Note: the PDK is modified. The flow below ran on IHP SG13G2 with a modified .lib file, in which the cells' delays, pin capacitances and power were randomly rescaled. The results are therefore not those of the original IHP SG13G2. The other PDK files (.lef, .gds, wire RC) are unchanged.

## src/rtl/dither_pkg.sv

```systemverilog
// Shared types and constants for the dither pixel sequencer.
// Holds the FSM state encoding, nb_en bit positions and default image size.
package dither_pkg;

  typedef enum logic [1:0] {
    ST_IDLE = 2'd0,
    ST_RUN  = 2'd1,
    ST_DONE = 2'd2
  } state_t;

  localparam int NB_FWD   = 3;
  localparam int NB_DBACK = 2;
  localparam int NB_DOWN  = 1;
  localparam int NB_DFWD  = 0;

  localparam int DEF_IMAGEX = 256;
  localparam int DEF_IMAGEY = 256;

endpackage

```

## src/rtl/dither_sequencer_if.sv

```systemverilog
// Control and pixel-coordinate bundle between the sequencer (master) and the
// error-diffusion datapath (slave).
interface dither_sequencer_if #(
  parameter int IMAGEX = 256,
  parameter int IMAGEY = 256,
  parameter int ADDR_W = $clog2(IMAGEX * IMAGEY)
);
  localparam int XW = $clog2(IMAGEX);
  localparam int YW = $clog2(IMAGEY);

  logic              start;
  logic              abort;
  logic              px_ready;
  logic              px_valid;
  logic [ADDR_W-1:0] px_addr;
  logic [XW-1:0]     px_x;
  logic [YW-1:0]     px_y;
  logic [3:0]        nb_en;
  logic              busy;
  logic              done;

  modport master (
    input  start, abort, px_ready,
    output px_valid, px_addr, px_x, px_y, nb_en, busy, done
  );

  modport slave (
    output start, abort, px_ready,
    input  px_valid, px_addr, px_x, px_y, nb_en, busy, done
  );

endinterface

```

## src/rtl/dither_coord_cnt.sv

```systemverilog
// x/y/raster-address counters; i_dir=1 scans the current row with x descending.
// With DITHER_SERPENTINE_EN the row end keeps x so the next row reverses from there.
module dither_coord_cnt #(
  parameter int IMAGEX = 4,
  parameter int IMAGEY = 4,
  parameter int ADDR_W = 4,
  parameter int XW     = 2,
  parameter int YW     = 2
) (
  input  logic              clk,
  input  logic              i_clr,
  input  logic              i_adv,
  input  logic              i_dir,
  output logic [XW-1:0]     o_x,
  output logic [YW-1:0]     o_y,
  output logic [ADDR_W-1:0] o_addr,
  output logic              o_row_end,
  output logic              o_last_pixel
);

  logic [XW-1:0]     r_x;
  logic [YW-1:0]     r_y;
  logic [ADDR_W-1:0] r_addr;

  assign o_row_end    = i_dir ? (r_x == '0) : (r_x == XW'(IMAGEX - 1));
  assign o_last_pixel = o_row_end && (r_y == YW'(IMAGEY - 1));
  assign o_x          = r_x;
  assign o_y          = r_y;
  assign o_addr       = r_addr;

  always_ff @(posedge clk) begin
    if (i_clr) begin
      r_x    <= '0;
      r_y    <= '0;
      r_addr <= '0;
    end else if (i_adv) begin
      if (o_row_end) begin
        r_y <= r_y + YW'(1);
`ifdef DITHER_SERPENTINE_EN
        // x stays put: the pixel directly below is where the next row starts
        r_addr <= r_addr + ADDR_W'(IMAGEX);
`else
        r_x    <= '0;
        r_addr <= r_addr + ADDR_W'(1);
`endif
      end else if (i_dir) begin
        r_x    <= r_x - XW'(1);
        r_addr <= r_addr - ADDR_W'(1);
      end else begin
        r_x    <= r_x + XW'(1);
        r_addr <= r_addr + ADDR_W'(1);
      end
    end
  end

endmodule

```

## src/rtl/dither_sequencer.sv

```systemverilog
// Walks an IMAGEX x IMAGEY image one pixel per accepted handshake, flagging valid
// error-diffusion neighbours. DITHER_SERPENTINE_EN selects boustrophedon order.
module dither_sequencer
  import dither_pkg::*;
#(
  parameter int IMAGEX = DEF_IMAGEX,
  parameter int IMAGEY = DEF_IMAGEY,
  parameter int ADDR_W = $clog2(IMAGEX * IMAGEY)
) (
  input logic                 clk,
  input logic                 rst,
  dither_sequencer_if.master  bus
);

  localparam int XW = $clog2(IMAGEX);
  localparam int YW = $clog2(IMAGEY);

  state_t            r_state;
  logic              r_valid;
  logic              r_busy;
  logic              r_done;

  logic              w_accept;
  logic              w_clr;
  logic              w_adv;
  logic              w_dir;
  logic              w_row_end;
  logic              w_last;
  logic              w_first_col;
  logic              w_last_row;
  logic [XW-1:0]     w_x;
  logic [YW-1:0]     w_y;
  logic [ADDR_W-1:0] w_addr;
  logic [3:0]        w_nb;

  assign w_accept = (r_state == ST_RUN) && bus.px_ready && !bus.abort;
  assign w_adv    = w_accept && !w_last;
  // Counters return to the origin on reset, abort, start and frame completion
  assign w_clr    = rst || bus.abort || ((r_state == ST_IDLE) && bus.start)
                    || (w_accept && w_last);

`ifdef DITHER_SERPENTINE_EN
  logic r_dir;

  always_ff @(posedge clk) begin
    if (w_clr) begin
      r_dir <= 1'b0;
    end else if (w_adv && w_row_end) begin
      r_dir <= ~r_dir;
    end
  end

  assign w_dir = r_dir;
`else
  assign w_dir = 1'b0;
`endif

  dither_coord_cnt #(
    .IMAGEX (IMAGEX),
    .IMAGEY (IMAGEY),
    .ADDR_W (ADDR_W),
    .XW     (XW),
    .YW     (YW)
  ) u_cnt (
    .clk          (clk),
    .i_clr        (w_clr),
    .i_adv        (w_adv),
    .i_dir        (w_dir),
    .o_x          (w_x),
    .o_y          (w_y),
    .o_addr       (w_addr),
    .o_row_end    (w_row_end),
    .o_last_pixel (w_last)
  );

  always_ff @(posedge clk) begin
    if (rst || bus.abort) begin
      r_state <= ST_IDLE;
      r_valid <= 1'b0;
      r_busy  <= 1'b0;
      r_done  <= 1'b0;
    end else begin
      case (r_state)
        ST_IDLE: begin
          r_done <= 1'b0;
          if (bus.start) begin
            r_state <= ST_RUN;
            r_valid <= 1'b1;
            r_busy  <= 1'b1;
          end
        end
        ST_RUN: begin
          if (w_accept && w_last) begin
            r_state <= ST_DONE;
            r_valid <= 1'b0;
            r_done  <= 1'b1;
          end
        end
        ST_DONE: begin
          r_state <= ST_IDLE;
          r_busy  <= 1'b0;
          r_done  <= 1'b0;
        end
        default: begin
          r_state <= ST_IDLE;
          r_valid <= 1'b0;
          r_busy  <= 1'b0;
          r_done  <= 1'b0;
        end
      endcase
    end
  end

  // Borders are in scan terms: "first column" is where the current row began
  assign w_first_col = w_dir ? (w_x == XW'(IMAGEX - 1)) : (w_x == '0);
  assign w_last_row  = (w_y == YW'(IMAGEY - 1));

  always_comb begin
    w_nb = '0;
    if (r_valid) begin
      w_nb[NB_FWD]   = !w_row_end;
      w_nb[NB_DBACK] = !w_first_col && !w_last_row;
      w_nb[NB_DOWN]  = !w_last_row;
      w_nb[NB_DFWD]  = !w_row_end && !w_last_row;
    end
  end

  assign bus.px_valid = r_valid;
  assign bus.px_addr  = w_addr;
  assign bus.px_x     = w_x;
  assign bus.px_y     = w_y;
  assign bus.nb_en    = w_nb;
  assign bus.busy     = r_busy;
  assign bus.done     = r_done;

endmodule
```

## src/flat_wrapper.sv

```systemverilog
// flat-port wrapper written by rule: the top's interface ports become plain ports
module dither_sequencer_flat import dither_pkg::*;
#(
  parameter int IMAGEX = DEF_IMAGEX,
  parameter int IMAGEY = DEF_IMAGEY,
  parameter int ADDR_W = $clog2(IMAGEX * IMAGEY)
)
  (clk, rst, bus_start, bus_abort, bus_px_ready, bus_px_valid, bus_px_addr, bus_px_x, bus_px_y, bus_nb_en, bus_busy, bus_done);
  dither_sequencer_if #(.IMAGEX(IMAGEX), .IMAGEY(IMAGEY), .ADDR_W(ADDR_W)) bus_i ();
  input logic clk;
  input logic rst;
  input wire logic [$bits(bus_i.start)-1:0] bus_start;
  input wire logic [$bits(bus_i.abort)-1:0] bus_abort;
  input wire logic [$bits(bus_i.px_ready)-1:0] bus_px_ready;
  output wire logic [$bits(bus_i.px_valid)-1:0] bus_px_valid;
  output wire logic [$bits(bus_i.px_addr)-1:0] bus_px_addr;
  output wire logic [$bits(bus_i.px_x)-1:0] bus_px_x;
  output wire logic [$bits(bus_i.px_y)-1:0] bus_px_y;
  output wire logic [$bits(bus_i.nb_en)-1:0] bus_nb_en;
  output wire logic [$bits(bus_i.busy)-1:0] bus_busy;
  output wire logic [$bits(bus_i.done)-1:0] bus_done;
  assign bus_i.start = bus_start;
  assign bus_i.abort = bus_abort;
  assign bus_i.px_ready = bus_px_ready;
  assign bus_px_valid = bus_i.px_valid;
  assign bus_px_addr = bus_i.px_addr;
  assign bus_px_x = bus_i.px_x;
  assign bus_px_y = bus_i.px_y;
  assign bus_nb_en = bus_i.nb_en;
  assign bus_busy = bus_i.busy;
  assign bus_done = bus_i.done;
  dither_sequencer #(.IMAGEX(IMAGEX), .IMAGEY(IMAGEY), .ADDR_W(ADDR_W)) u_core (.clk(clk), .rst(rst), .bus(bus_i));
endmodule
```

## config.mk

```make
export PLATFORM = ihp-sg13g2
export DESIGN_NAME = dither_sequencer_flat
export DESIGN_NICKNAME = d
export VERILOG_FILES = /design/src/rtl/dither_pkg.sv /design/src/rtl/dither_sequencer_if.sv /design/src/rtl/dither_coord_cnt.sv /design/src/rtl/dither_sequencer.sv /design/src/flat_wrapper.sv
export SDC_FILE = /design/constraint.sdc
export NUM_CORES = 1
export LEC_CHECK = 0
export BUFFER_PORTS_ARGS = -buffer_cell sg13g2_buf_2
export CAP_MARGIN = 0
export CORE_ASPECT_RATIO = 1.1
export CORE_MARGIN = 22
export CORE_UTILIZATION = 36
export DETAILED_ROUTE_END_ITERATION = 16
export LIB_FILES = /design/modified/sg13g2_stdcell_typ_1p20V_25C.lib
export SLEW_MARGIN = 20
export SYNTH_ARGS = -nofsm -noshare
export SYNTH_HDL_FRONTEND = slang
export SYNTH_SLANG_ARGS = --single-unit
```

## constraint.sdc

```tcl
create_clock -name clk -period 2.25 [get_ports clk]
set_clock_uncertainty 0.15 [all_clocks]
set_input_delay 0.1125 -clock clk [delete_from_list [all_inputs] [get_ports clk]]
set_output_delay 0.1125 -clock clk [all_outputs]
set_load 0.005 [all_outputs]
```

## ihp-sg13g2_excerpts/config.mk

```make
# Some lines of ihp-sg13g2/config.mk
# The design's config.mk overrides what is set with ?=.
export DONT_USE_CELLS += \
sg13g2_lgcp_1 \
sg13g2_sighold \
sg13g2_slgcp_1 \
sg13g2_dfrbp_2
export IO_PLACER_V ?= Metal2
export IO_PLACER_H ?= Metal3
export MIN_ROUTING_LAYER    ?= Metal2
export MAX_ROUTING_LAYER    ?= Metal5
```

## ihp-sg13g2_excerpts/tech.lef

```lef
# Some lines of ihp-sg13g2/lef/sg13g2_tech.lef
LAYER Metal2
  TYPE ROUTING ;
  DIRECTION VERTICAL ;
  PITCH 0.48 ;
  WIDTH 0.20 ;
END Metal2
LAYER Metal3
  TYPE ROUTING ;
  DIRECTION HORIZONTAL ;
  PITCH 0.42 ;
  WIDTH 0.20 ;
END Metal3
LAYER Metal4
  TYPE ROUTING ;
  DIRECTION VERTICAL ;
  PITCH 0.48 ;
  WIDTH 0.20 ;
END Metal4
LAYER Metal5
  TYPE ROUTING ;
  DIRECTION HORIZONTAL ;
  PITCH 0.42 ;
  WIDTH 0.20 ;
END Metal5
# Some lines of ihp-sg13g2/lef/sg13g2_stdcell.lef
SITE CoreSite
  CLASS CORE ;
  SIZE 0.48 BY 3.78 ;
END CoreSite
```

## ihp-sg13g2_excerpts/setRC.tcl

```tcl
# Some lines of ihp-sg13g2/setRC.tcl
# kohm/um and pF/um, for estimates until the routed wires are extracted.
set_layer_rc -layer Metal2 -resistance 2.53519E-03 -capacitance 1.69121E-04
set_layer_rc -layer Metal3 -resistance 1.54329E-03 -capacitance 1.82832E-04
set_layer_rc -layer Metal4 -resistance 6.31424E-04 -capacitance 1.66454E-04
set_layer_rc -layer Metal5 -resistance 6.84051E-04 -capacitance 8.57431E-05
set_wire_rc -signal -resistance 2.07259E-03 -capacitance 1.73072E-04
set_wire_rc -clock -resistance 2.48603E-03 -capacitance 1.44812E-04
```

## ihp-sg13g2_excerpts/modified/cells.lib

```liberty
/* modified .lib (not the original values) */
/* An excerpt, not the whole library; the values are the modified ones that the flow read. Cells:
   for some kinds of gate, the type with the most instances after synthesis (run 1). It also covers
   part of the worst setup path after synthesis (run 1). Some of that path's arcs have their delay
   table, with only the index points near the path's slews and loads. Where several tables fit an
   arc's edges, the slowest sets its delay; tables that set no delay on this path are left out. The
   other tables are samples, cut to their first index points. Other cells, attributes and tables are
   omitted. */
/* /design/modified/sg13g2_stdcell_typ_1p20V_25C.lib (modified) */
library (sg13g2_stdcell_typ_1p20V_25C) {
  delay_model : table_lookup;
  capacitive_load_unit (1,pf);
  leakage_power_unit : "1pW";
  time_unit : "1ns";
  voltage_unit : "1V";
  input_threshold_pct_fall : 50;
  input_threshold_pct_rise : 50;
  nom_voltage : 1.2;
  output_threshold_pct_fall : 50;
  output_threshold_pct_rise : 50;
  slew_lower_threshold_pct_fall : 20;
  slew_lower_threshold_pct_rise : 20;
  slew_upper_threshold_pct_fall : 80;
  slew_upper_threshold_pct_rise : 80;
  power_lut_template (POWER_7x7ds1) {
    variable_1 : input_transition_time;
    variable_2 : total_output_net_capacitance;
  }
  lu_table_template (TIMING_DELAY_7x7ds1) {
    variable_1 : input_net_transition;
    variable_2 : total_output_net_capacitance;
  }
  power_lut_template (passive_POWER_7x1ds1) {
    variable_1 : input_transition_time;
  }
  cell (sg13g2_a21oi_1) {
    area : 9.072;
    cell_leakage_power : 60.6728;
    pin (Y) {
      direction : "output";
      function : "!((A1*A2)+B1)";
      internal_power () {
        related_pin : "B1";
        rise_power (POWER_7x7ds1) {
          index_1 ("0.0186, 0.0966, 0.174");
          index_2 ("0.001, 0.0234, 0.039");
          values ( \
            "0.00125672, 0.00150747, 0.00148434", \
            "0.00122341, 0.00136801, 0.00139492", \
            "0.00130971, 0.00132511, 0.00135845" \
          );
        }
      }
    }
    pin (A1) {
      direction : "input";
      capacitance : 0.00325503;
      rise_capacitance : 0.00322479;
      fall_capacitance : 0.00328527;
    }
    pin (A2) {
      direction : "input";
      capacitance : 0.00329345;
      rise_capacitance : 0.00334349;
      fall_capacitance : 0.00324341;
    }
    pin (B1) {
      direction : "input";
      capacitance : 0.00310855;
      rise_capacitance : 0.0031847;
      fall_capacitance : 0.00303241;
    }
  }
  cell (sg13g2_a221oi_1) {
    area : 14.5152;
    pin (Y) {
      direction : "output";
      function : "!((A1*A2)+(B1*B2)+C1)";
      timing () {
        related_pin : "C1";
        timing_sense : negative_unate;
        timing_type : combinational;
        when : "(!A1 * !A2 * B1 * !B2)";
        cell_fall (TIMING_DELAY_7x7ds1) {
          index_1 ("0.0186, 0.0966");
          index_2 ("0.001, 0.0234");
          values ( \
            "0.0183713, 0.0559611", \
            "0.0366797, 0.0899667" \
          );
        }
      }
    }
    pin (A1) {
      direction : "input";
      capacitance : 0.00320387;
      rise_capacitance : 0.00317655;
      fall_capacitance : 0.0032312;
    }
    pin (A2) {
      direction : "input";
      capacitance : 0.00324267;
      rise_capacitance : 0.00329482;
      fall_capacitance : 0.00319053;
    }
    pin (B1) {
      direction : "input";
      capacitance : 0.00315849;
      rise_capacitance : 0.00314951;
      fall_capacitance : 0.00316748;
    }
    pin (B2) {
      direction : "input";
      capacitance : 0.00326224;
      rise_capacitance : 0.00333207;
      fall_capacitance : 0.00319242;
    }
    pin (C1) {
      direction : "input";
      capacitance : 0.00308437;
      rise_capacitance : 0.00316804;
      fall_capacitance : 0.0030007;
    }
  }
  cell (sg13g2_and3_1) {
    area : 12.7008;
    cell_leakage_power : 82.1307;
    pin (X) {
      direction : "output";
      function : "(A*B*C)";
      timing () {
        related_pin : "A";
        timing_sense : positive_unate;
        timing_type : combinational;
        cell_rise (TIMING_DELAY_7x7ds1) {
          index_1 ("0.0186, 0.0966");
          index_2 ("0.001, 0.0234");
          values ( \
            "0.0467482, 0.0860642", \
            "0.063284, 0.102865" \
          );
        }
      }
    }
    pin (A) {
      direction : "input";
      capacitance : 0.00370215;
      rise_capacitance : 0.00369176;
      fall_capacitance : 0.00371253;
    }
    pin (B) {
      direction : "input";
      capacitance : 0.00367104;
      rise_capacitance : 0.00373253;
      fall_capacitance : 0.00360954;
    }
    pin (C) {
      direction : "input";
      capacitance : 0.00368282;
      rise_capacitance : 0.00376185;
      fall_capacitance : 0.00360379;
    }
  }
  cell (sg13g2_buf_8) {
    area : 23.5872;
    cell_leakage_power : 332.491;
    pin (X) {
      direction : "output";
      function : "A";
      timing () {
        related_pin : "A";
        timing_sense : positive_unate;
        timing_type : combinational;
        cell_rise (TIMING_DELAY_7x7ds1) {
          index_1 ("0.0186, 0.0966");
          index_2 ("0.001, 0.1872, 0.312");
          values ( \
            "0.0273765, 0.0630684, 0.0845632", \
            "0.0459025, 0.0821706, 0.103592" \
          );
        }
      }
    }
    pin (A) {
      direction : "input";
      capacitance : 0.00916538;
      rise_capacitance : 0.00931847;
      fall_capacitance : 0.00901231;
    }
  }
  cell (sg13g2_dfrbpq_1) {
    area : 48.9888;
    cell_leakage_power : 270.573;
    pin (Q) {
      direction : "output";
      function : "IQ";
      timing () {
        related_pin : "CLK";
        timing_sense : non_unate;
        timing_type : rising_edge;
        cell_rise (TIMING_DELAY_7x7ds1) {
          index_1 ("0.0186, 0.0966");
          index_2 ("0.001, 0.0234");
          values ( \
            "0.114108, 0.161736", \
            "0.141535, 0.189582" \
          );
        }
      }
    }
    pin (CLK) {
      direction : "input";
      capacitance : 0.00268659;
      rise_capacitance : 0.00288027;
      fall_capacitance : 0.00246063;
      internal_power () {
        rise_power (passive_POWER_7x1ds1) {
          index_1 ("0.0186, 0.0966");
          values ( \
            "0.00938978, 0.00906142" \
          );
        }
      }
    }
    pin (D) {
      direction : "input";
      capacitance : 0.00137703;
      rise_capacitance : 0.00136724;
      fall_capacitance : 0.00138683;
    }
    pin (RESET_B) {
      direction : "input";
      capacitance : 0.00493406;
      rise_capacitance : 0.00494369;
      fall_capacitance : 0.00492603;
    }
    ff (IQ,IQN) {
      clear : "RESET_B'";
      clocked_on : "CLK";
      next_state : "D";
    }
  }
  cell (sg13g2_inv_1) {
    area : 5.4432;
    cell_leakage_power : 37.8019;
    pin (Y) {
      direction : "output";
      function : "!(A)";
      timing () {
        related_pin : "A";
        timing_sense : negative_unate;
        timing_type : combinational;
        cell_rise (TIMING_DELAY_7x7ds1) {
          index_1 ("0.0186, 0.0966");
          index_2 ("0.001, 0.0234");
          values ( \
            "0.0152179, 0.0628237", \
            "0.0294767, 0.0942605" \
          );
        }
      }
    }
    pin (A) {
      direction : "input";
      capacitance : 0.00349829;
      rise_capacitance : 0.00356142;
      fall_capacitance : 0.00343517;
    }
  }
  cell (sg13g2_nand2_2) {
    area : 10.8864;
    pin (Y) {
      direction : "output";
      function : "!(A*B)";
      timing () {
        related_pin : "B";
        timing_sense : negative_unate;
        timing_type : combinational;
        cell_fall (TIMING_DELAY_7x7ds1) {
          index_1 ("0.174, 0.3294");
          index_2 ("0.001, 0.0468");
          values ( \
            "0.0367777, 0.104886", \
            "0.0454676, 0.131821" \
          );
        }
      }
    }
    pin (A) {
      direction : "input";
      capacitance : 0.00559162;
      rise_capacitance : 0.00568422;
      fall_capacitance : 0.00549903;
    }
    pin (B) {
      direction : "input";
      capacitance : 0.00571313;
      rise_capacitance : 0.00595231;
      fall_capacitance : 0.00547395;
    }
  }
  cell (sg13g2_nand4_1) {
    area : 10.8864;
    cell_leakage_power : 39.3759;
    pin (Y) {
      direction : "output";
      function : "!(A*B*C*D)";
    }
    pin (A) {
      direction : "input";
      capacitance : 0.00287103;
      rise_capacitance : 0.00290247;
      fall_capacitance : 0.00283958;
    }
    pin (B) {
      direction : "input";
      capacitance : 0.00301034;
      rise_capacitance : 0.00310698;
      fall_capacitance : 0.00291369;
    }
    pin (C) {
      direction : "input";
      capacitance : 0.00302907;
      rise_capacitance : 0.00313842;
      fall_capacitance : 0.00291972;
    }
    pin (D) {
      direction : "input";
      capacitance : 0.00299934;
      rise_capacitance : 0.00312127;
      fall_capacitance : 0.00287742;
    }
  }
  cell (sg13g2_nor2_1) {
    area : 7.2576;
    cell_leakage_power : 49.7541;
    pin (Y) {
      direction : "output";
      function : "!(A+B)";
      internal_power () {
        related_pin : "B";
        rise_power (POWER_7x7ds1) {
          index_1 ("0.0186, 0.0966, 0.174");
          index_2 ("0.001, 0.0234");
          values ( \
            "0.00178203, 0.00211535", \
            "0.00171549, 0.00191327", \
            "0.00183842, 0.00189563" \
          );
        }
      }
    }
    pin (A) {
      direction : "input";
      capacitance : 0.00434817;
      rise_capacitance : 0.00430742;
      fall_capacitance : 0.00438893;
    }
    pin (B) {
      direction : "input";
      capacitance : 0.00417426;
      rise_capacitance : 0.00427966;
      fall_capacitance : 0.00406884;
    }
  }
  cell (sg13g2_nor4_2) {
    area : 21.7728;
    pin (Y) {
      direction : "output";
      function : "!(A+B+C+D)";
      timing () {
        related_pin : "D";
        timing_sense : negative_unate;
        timing_type : combinational;
        cell_rise (TIMING_DELAY_7x7ds1) {
          index_1 ("0.0966, 0.174");
          index_2 ("0.001, 0.0468");
          values ( \
            "0.0562492, 0.237595", \
            "0.0678665, 0.255343" \
          );
        }
      }
    }
    pin (A) {
      direction : "input";
      capacitance : 0.0082352;
      rise_capacitance : 0.00814006;
      fall_capacitance : 0.00833032;
    }
    pin (B) {
      direction : "input";
      capacitance : 0.00817554;
      rise_capacitance : 0.00815073;
      fall_capacitance : 0.00820033;
    }
    pin (C) {
      direction : "input";
      capacitance : 0.00811105;
      rise_capacitance : 0.00815121;
      fall_capacitance : 0.00807088;
    }
    pin (D) {
      direction : "input";
      capacitance : 0.00791358;
      rise_capacitance : 0.00817771;
      fall_capacitance : 0.00764944;
    }
  }
  cell (sg13g2_o21ai_1) {
    area : 9.072;
    cell_leakage_power : 50.656;
    pin (Y) {
      direction : "output";
      function : "!((A1+A2)*B1)";
      timing () {
        related_pin : "A1";
        timing_sense : negative_unate;
        timing_type : combinational;
        cell_rise (TIMING_DELAY_7x7ds1) {
          index_1 ("0.0186, 0.0966");
          index_2 ("0.001, 0.0234");
          values ( \
            "0.0441154, 0.147594", \
            "0.0629299, 0.168981" \
          );
        }
      }
    }
    pin (A1) {
      direction : "input";
      capacitance : 0.00323669;
      rise_capacitance : 0.00332561;
      fall_capacitance : 0.00314776;
    }
    pin (A2) {
      direction : "input";
      capacitance : 0.00320698;
      rise_capacitance : 0.00338644;
      fall_capacitance : 0.00302751;
    }
    pin (B1) {
      direction : "input";
      capacitance : 0.00308124;
      rise_capacitance : 0.00316764;
      fall_capacitance : 0.00299485;
    }
  }
  cell (sg13g2_or3_1) {
    area : 12.7008;
    cell_leakage_power : 101.196;
    pin (X) {
      direction : "output";
      function : "(A+B+C)";
      timing () {
        related_pin : "A";
        timing_sense : positive_unate;
        timing_type : combinational;
        cell_rise (TIMING_DELAY_7x7ds1) {
          index_1 ("0.0186, 0.0966, 0.174");
          index_2 ("0.001, 0.0234, 0.039");
          values ( \
            "0.0342149, 0.0700644, 0.0932307", \
            "0.0558843, 0.0919428, 0.115088", \
            "0.0706167, 0.107254, 0.130379" \
          );
        }
      }
    }
    pin (A) {
      direction : "input";
      capacitance : 0.00285365;
      rise_capacitance : 0.00286529;
      fall_capacitance : 0.00284203;
    }
    pin (B) {
      direction : "input";
      capacitance : 0.00278039;
      rise_capacitance : 0.00282082;
      fall_capacitance : 0.00273997;
    }
    pin (C) {
      direction : "input";
      capacitance : 0.00264339;
      rise_capacitance : 0.00274933;
      fall_capacitance : 0.00253746;
    }
  }
  cell (sg13g2_tiehi) {
    area : 7.2576;
    cell_leakage_power : 36.5816;
    pin (L_HI) {
      direction : "output";
      function : "1";
    }
  }
  cell (sg13g2_xnor2_1) {
    area : 14.5152;
    cell_leakage_power : 81.8021;
    pin (Y) {
      direction : "output";
      function : "!(A^B)";
      timing () {
        related_pin : "A";
        timing_sense : non_unate;
        timing_type : combinational;
        cell_rise (TIMING_DELAY_7x7ds1) {
          index_1 ("0.0186, 0.0966");
          index_2 ("0.001, 0.0234, 0.039");
          values ( \
            "0.0326377, 0.111849, 0.165808", \
            "0.0491627, 0.13115, 0.185327" \
          );
        }
      }
    }
    pin (A) {
      direction : "input";
      capacitance : 0.00573423;
      rise_capacitance : 0.00576808;
      fall_capacitance : 0.00570037;
    }
    pin (B) {
      direction : "input";
      capacitance : 0.00519008;
      rise_capacitance : 0.0052118;
      fall_capacitance : 0.00516835;
    }
  }
}
```

The following results are with the modified .lib, not the original.
Cells and area after synthesis (run 1), for the excerpt's cell types
- cells by type (library cell ; number ; area of all instances (um2)):
    dfrbpq_1 ; 37 ; 1812.6
    nor2_1 ; 25 ; 181.4
    a21oi_1 ; 21 ; 190.5
    o21ai_1 ; 16 ; 145.2
    xnor2_1 ; 12 ; 174.2
    nand4_1 ; 11 ; 119.8
    inv_1 ; 11 ; 59.9
    or3_1 ; 10 ; 127.0
    and3_1 ; 5 ; 63.5
    buf_8 ; 3 ; 70.8
    nand2_2 ; 2 ; 21.8
    nor4_2 ; 1 ; 21.8
    a221oi_1 ; 1 ; 14.5
    tiehi ; 1 ; 7.3
    other types (20) ; 65 ; 647.7
    all cells ; 221 ; 3657.8

Cell delays on the worst setup path before layout (run 1)
No wires, ideal clock.
- path kind: register -> register
- clock arrival at the launching flip-flop: 0.0000 ns
- arc by arc (library cell ; arc ; edges ; slew at the input (ns) ; fanout ; output load (pF) ; arc delay (ns)):
    dfrbpq_1 ; CLK to Q ; rise to rise ; 0.0000 ; 6 ; 0.0219 ; 0.1520
    nand4_1 ; C to Y ; rise to fall ; 0.0712 ; 6 ; 0.0279 ; 0.1628
    nor4_2 ; D to Y ; fall to rise ; 0.1722 ; 6 ; 0.0312 ; 0.1910
    nand2_2 ; B to Y ; rise to fall ; 0.2108 ; 8 ; 0.0283 ; 0.0821
    nand2_2 ; A to Y ; fall to rise ; 0.0637 ; 3 ; 0.0280 ; 0.0407
    buf_8 ; A to X ; rise to rise ; 0.0414 ; 10 ; 0.0350 ; 0.0394
    a221oi_1 ; C1 to Y ; rise to fall ; 0.0156 ; 1 ; 0.0014 ; 0.0183
- arrival time: 0.6862 ns
- data required time: 2.0078 ns
- path slack: 1.3216 ns

The following results are with the modified .lib, not the original.
==> results of run 1 <==
flip-flops by register name, indices dropped and copies added (netlist names):
register and count:
u_core.u_cnt.o_x 8, u_core.bus.done 1, u_core.bus.px_valid 1, u_core.u_cnt.o_addr 16, u_core.r_state 2, u_core.bus.busy 1
u_core.u_cnt.o_y 8
layer usage:
metal   vias up  GRT usage, %  wire [um]
Metal1      960             -          -
Metal2      783         13.02       3946
Metal3       16         7.383       3073
Metal4        0             0         86
Metal5        -             0          0
critical path, stage by stage, from the launching register on:
cell	delay, ns
dfrbpq_1	0.17
nand4_1	0.19
nor4_2	0.23
nand2_2	0.10
nand2_2	0.04
buf_1	0.07
buf_1	0.08
a21oi_1	0.03
final cells by class:
class	instances	area [um2]	area share, %
tie cells	37	268.5	6.033
flip-flops and latches	37	1813	40.73
inverters	11	59.88	1.345
multi-input cells	166	1684	37.83
clock buffers	12	157.9	3.547
repair buffers	50	468.1	10.52
cell families (layout without fill, tap and decap cells):
kind of cell,count (synthesis),count (layout)
AND/OR/NAND/NOR,111,111
other,1,37
buffers and inverters,17,73
AO/OA/AOI/OAI,41,41
flip-flops,37,37
XOR/XNOR,14,14
how the worst max path moves through the flow:
stage | to | from | cells after the start
floorplan | u_core.u_cnt.o_y[2] | u_core.u_cnt.o_x[5] | 6
global placement | u_core.u_cnt.o_addr[6] | u_core.u_cnt.o_x[5] | 7
detailed placement | u_core.u_cnt.o_addr[1] | u_core.u_cnt.o_x[5] | 7
CTS | u_core.u_cnt.o_addr[1] | u_core.u_cnt.o_x[5] | 7
global route | u_core.u_cnt.o_addr[1] | u_core.u_cnt.o_x[5] | 7
finish | u_core.u_cnt.o_addr[1] | u_core.u_cnt.o_x[5] | 7
stage by stage:
step	setup WS, ns	utilization (%)	power [mW]	hold WS [ns]
after CTS	1.097	45.43	1.117	0.03186
after global routing	0.9695	45.43	1.147	0.04447
after detailed placement	1.101	43.31	0.7997	0.05133
after global placement	1.133	43.31	0.7996	0.05475
final	1.091	45.43	1.105	0.03599
after floorplan	1.322	-	0.7925	0.04516
synthesized netlist by cell type, types with 6 or more instances:
cell type  number  share of area [%]
nand4_1        11                3.3
nand3_1        11                2.7
dfrbpq_1       37                 50
nor3_1          8                2.0
nand2_1         8                1.6
inv_1          11                1.6
o21ai_1        16                4.0
nor2b_1         6                1.5
nor2_1         25                5.0
a21oi_1        21                5.2
or3_1          10                3.5
xnor2_1        12                4.8
power by group:
| group | switching [mW] | internal (mW) |
|---|---|---|
| Sequential | 0.00183 | 0.762 |
| Clock | 0.156 | 0.150 |
| Combinational | 0.0233 | 0.0112 |
| Total | 0.181 | 0.924 |
==> impl_metrics.toml, run 1 <==
[run_status]
status = "finished, final reports clean"

[hold_path]
hp-start = "bus_abort"
hold_class = "in2reg"
hold_depth = 4
hold_end = "u_core.r_state[0]"

[route]
wl_per_cell_um = 22.71
viasPerCell = 5.620
drt_first_pass_iters = 4
ant_nets = 0
drc = 0
routed-via-count = 1759
drt_iter0_drc = 106
totalWireLength_um = 7107

[sta]
fin_crit_ns = 1.159
fanout_violations = 0
setup_violations = 0
maxSlewHeadroom_pct = 88.30
fmaxAchievable_mhz = 863.1
fin_tns_setup_ns = 0
fin_crit_sh_pct = 51.49
slew_violations = 0
rsz0062_at_grt = "no"
max_slew.worst_pin.slew_ns = 0.2933
hold_viol_final = 0

[clock_network]
cts_hold_buf = 3
clock_sinks = 37
numCtsBuffers = 9
cts.clk_slew.worst_paths_ns = 0.02
clk_latency_ns = 0.10
cts_max_level = 3
cts_tree = "done"
cts_buffer_depth = 2
cts.repair.resized = 0
cts_setup_buffers = 0
cts_root_buf = "buf_4"

[synth]
synthCells = 221
synth_comb_area_leader = "simple AND/OR/NAND/NOR gates"
synthXorXnorAreaFrac_pct = 5.556
synthFlopType = "dfrbpq_1"
syn-cell-area_mm2 = 0.003658
synth-compound-area-share_pct = 10.71
syn_avg_cell_area_um2 = 16.55
yosys.cell_types.count = 34
yosysWarnings = 1
ys_seq_elements = 37
synth-seq-area-share_pct = 49.55
synthSimpleGateAreaFrac_pct = 29.76
yosys-mux-area-fraction_pct = 0

[placement]
dpl_cell_area_mm2 = 0.004244
post-dp-hpwl_um = 5524
dp_cells = 298
place.port_buffers = 43
gp_congestion = 0.4969

[worst_setup_path]
reg2regPathDepth = 7
critPathRequiredTime_ns = 2.12
crit_fanout = 8
rrSetupSlack_ns = 1.09
cp-start-kind = "flop"
arrival_ns = 1.03
critPathKind = "reg2reg"
reg2reg_from = "u_core.u_cnt.o_x[5]"
worstSetupEndpointType = "flop"
reg2reg_to = "u_core.u_cnt.o_addr[1]"

[final_layout]
n_antenna_cell = 0
final_common_cell = "buf_2"
most-common-layout-cells = "buf_2 (46), dfrbpq_1 (37), tiehi (37), nor2_1 (25), a21oi_1 (21)"
stdcell_count = 313
layout-drive-gt1-share_pct = 20.45
nets = 317
fillers = 622
syn_to_final_growth_pct = 21.68
final_cell_area_mm2 = 0.004451

[grt]
grt_pass1_wl_um = 11220
antenna_found_initial = 0
grt_max_degree = 9
grt_pass1_vias = 1791
grt.total_usage_pct = 4.910
overflow = 0

[power]
irDropWorstVdd_mv = 3.091
pwr_density_cell_mw_per_mm2 = 248.2
leakagePower_nw = 212.3

[floorplan]
initial_utilization_pct = 37.33
core_area_mm2 = 0.009798
dieHeight_um = 149.7
die-area_mm2 = 0.02098
n_tap_cell = 0
rows = 27
die_w_um = 140.1
io_pins = 44

[run]
drv_cap = 0
Note: power is estimated with default switching activity, not from simulation.
==> run 2: changes to the inputs <==
Settings changed: ABC_AREA set to 1.
Clock period 2.25 ns to 1.2 ns, I/O delays scaled along.
The following results are with the modified .lib, not the original.
==> run 2 against run 1 <==
- first-iteration DRC count is 24% lower
- sequential cell count stayed put
- routed wire length is 7.6% lower
- critical path type unchanged
- global-route usage is 0.29 points lower
- combinational power is 92% higher
- die area is 0.76% lower
- largest cell class unchanged
- utilization is 0.83 points higher
- critical endpoint is now u_core.u_cnt.o_addr[3]
==> impl_metrics.toml, run 2 <==
[final_layout]
syn_to_final_growth_pct = 24.02
fillers = 623
most-common-layout-cells = "inv_1 (46), buf_2 (46), dfrbpq_1 (37), tiehi (37), nand2_1 (36)"
layout-drive-gt1-share_pct = 22.97
final_core_util_pct = 46.26
n_antenna_cell = 0
largest_reg_flops = 16
nets = 348
stdcell_count = 344

[clock_network]
cts.clk_slew.worst_paths_ns = 0.02
numCtsBuffers = 9
cts_root_buf = "buf_4"
cts_buffer_depth = 2
cts_tree = "done"
cts_max_level = 3
clk_latency_ns = 0.10
cts_setup_buffers = 0
cts.repair.resized = 0
clock_sinks = 37

[synth]
yosysWarnings = 1
synthCells = 247
netlist.area_leader.share_pct = 50.10
yosysMostFrequentCell = "inv_1"
ys_seq_elements = 37
synthTopCellsByCount = "inv_1 (46), dfrbpq_1 (37), nand2_1 (36)"
ys_top_cells_by_area = "dfrbpq_1 (50%), nand3_1 (7.3%), nand2_1 (7.2%)"
syn-cell-area_mm2 = 0.003618
syn_avg_cell_area_um2 = 14.65
synth-seq-area-share_pct = 50.10
yosys.cell_types.count = 28
synthFlopType = "dfrbpq_1"
yosys.area.top_type = "dfrbpq_1"

[floorplan]
die-area_mm2 = 0.02082
die_w_um = 139.6
core_area_mm2 = 0.009700
initial_utilization_pct = 37.30
dieHeight_um = 149.1
io_pins = 44
rows = 27
n_tap_cell = 0

[grt]
grt_pass1_wl_um = 10380
antenna_found_initial = 0
overflow = 0
grt.total_usage_pct = 4.621
grt_pass1_vias = 1732
grt_max_degree = 9

[route]
ant_nets = 0
drc = 0
drt_first_pass_iters = 4
totalWireLength_um = 6568
wl_per_cell_um = 19.09
drt_iter0_drc = 81
routed-via-count = 1647
viasPerCell = 4.788

[sta]
fanout_violations = 0
slew_violations = 0
fmaxAchievable_mhz = 913.4
fin_crit_ns = 1.095
maxSlewHeadroom_pct = 90.78
max_slew.worst_pin.slew_ns = 0.2311
hold_viol_final = 0
setup_violations = 0
fin_tns_setup_ns = 0
fin_crit_sh_pct = 91.23
rsz0062_at_grt = "no"

[power]
leakagePower_nw = 206.2
p_comb_share_pct = 3.2
power_mw = 2.063
swShare_pct = 16.01
pwr-share-clk_pct = 27.4
pwr_density_cell_mw_per_mm2 = 459.8
pwr-share-seq_pct = 69.4
power.switching_mw = 0.3302
irDropWorstVdd_mv = 6.075
p_int_mw = 1.733

[run_status]
status = "finished, final reports clean"

[worst_setup_path]
cp_slowest_stage_delay_ns = 0.19
critPathRequiredTime_ns = 1.07
worstSetupEndpointType = "flop"
critical_path_buf_inv_count = 5
crit_top_cell = "nand3_1"
cp-start-kind = "flop"
arrival_ns = 0.97
crit_chain = "inv_2 > nand2_2 > nor3_2 > dlygate4sd3_1 > nand3_1 > nand3_1 > inv_4 > buf_1 > nand3_1 > inv_1"
slowest_stage = "dlygate4sd3_1"
critPathKind = "reg2reg"
crit_fanout = 8
crit_family = "buffers and inverters"

[placement]
place.port_buffers = 43
post-dp-hpwl_um = 5188
gp_congestion = 0.5007
dp_cells = 326

[run]
drv_cap = 0

[hold_path]
hold_class = "in2reg"
-- run 2: changes by cell type after synthesis, sizes merged, moves of 7 or more --
cell / previous run / this run
a21oi: 23 / 8
inv: 11 / 54
nand2: 10 / 43
nand2b: 4 / 21
nand3: 11 / 29
nand4: 11 / 4
nor2: 25 / 10
o21ai: 16 / 9
or3: 11 / 0
xnor2: 12 / 5
-- run 2: final cells by class --
cell class / count / area [um2] / area share, %
Inverter: 54 / 319.3 / 7.117
Multi-Input combinational cell: 151 / 1412 / 31.46
Tie cell: 37 / 268.5 / 5.985
Clock buffer: 12 / 157.9 / 3.518
Timing Repair Buffer: 53 / 517.1 / 11.52
Sequential cell: 37 / 1813 / 40.40
-- run 2: worst paths after layout --
kind                      from                      end  slack, ns  cells past startpoint
min               bus_px_ready  u_core.u_cnt.o_addr[11]       0.05                      7
min reg2reg    u_core.bus.done          u_core.bus.done       0.06                      2
max reg2reg  u_core.r_state[1]   u_core.u_cnt.o_addr[3]       0.11                     10
max          u_core.r_state[1]   u_core.u_cnt.o_addr[3]       0.11                     10
-- run 2: worst reg2reg max path, stage by stage, from the launching register on --
cell and delay, ns:
dfrbpq_1 0.13, inv_2 0.03, nand2_2 0.02, nor3_2 0.03, dlygate4sd3_1 0.19, nand3_1 0.04, nand3_1 0.19, inv_4 0.07
buf_1 0.08, nand3_1 0.05, inv_1 0.02
-- run 2: cells by family (layout without fill, tap and decap cells) --
family          Yosys count  after routing  share of synthesized area (%)
xor+xnor                  6              6                          2.407
other cells               1             37                         0.2006
simple gates            126            126                          31.64
buf+inv                  58            119                          10.68
compound gates           19             19                          4.965
flops                    37             37                          50.10
-- run 2: routing by layer --
layer	track usage (%)	wire length (um)	vias to the layer above
Metal4	0	67	0
Metal1	-	-	947
Metal2	12.17	3751	691
Metal5	0	0	-
Metal3	7.005	2749	9
-- run 2: power by group through the flow --
stage                     clock (mW)  combinational, mW  sequential, mW
after floorplan                    0             0.0409            1.44
after CTS                      0.596             0.0657            1.43
after global routing           0.649             0.0757            1.43
after detailed placement           0             0.0562            1.44
final                          0.565             0.0664            1.43
after global placement             0             0.0553            1.44
-- run 2: what timing repair did --
action                                  CTS  global route
endpoints found under the setup margin    0             0
endpoints found under the hold margin     5             0
hold buffers                              6             0
-- run 2: metrics by stage --
step	cell area [um2]	worst slack (ns)	hold WS, ns
floorplan	3879	0.3770	-0.01329
global placement	4231	0.2132	0.03158
detailed placement	4231	0.1954	0.03557
CTS	4487	0.09284	0.03878
global route	4487	0.03256	0.06003
finish	4487	0.1052	0.05050
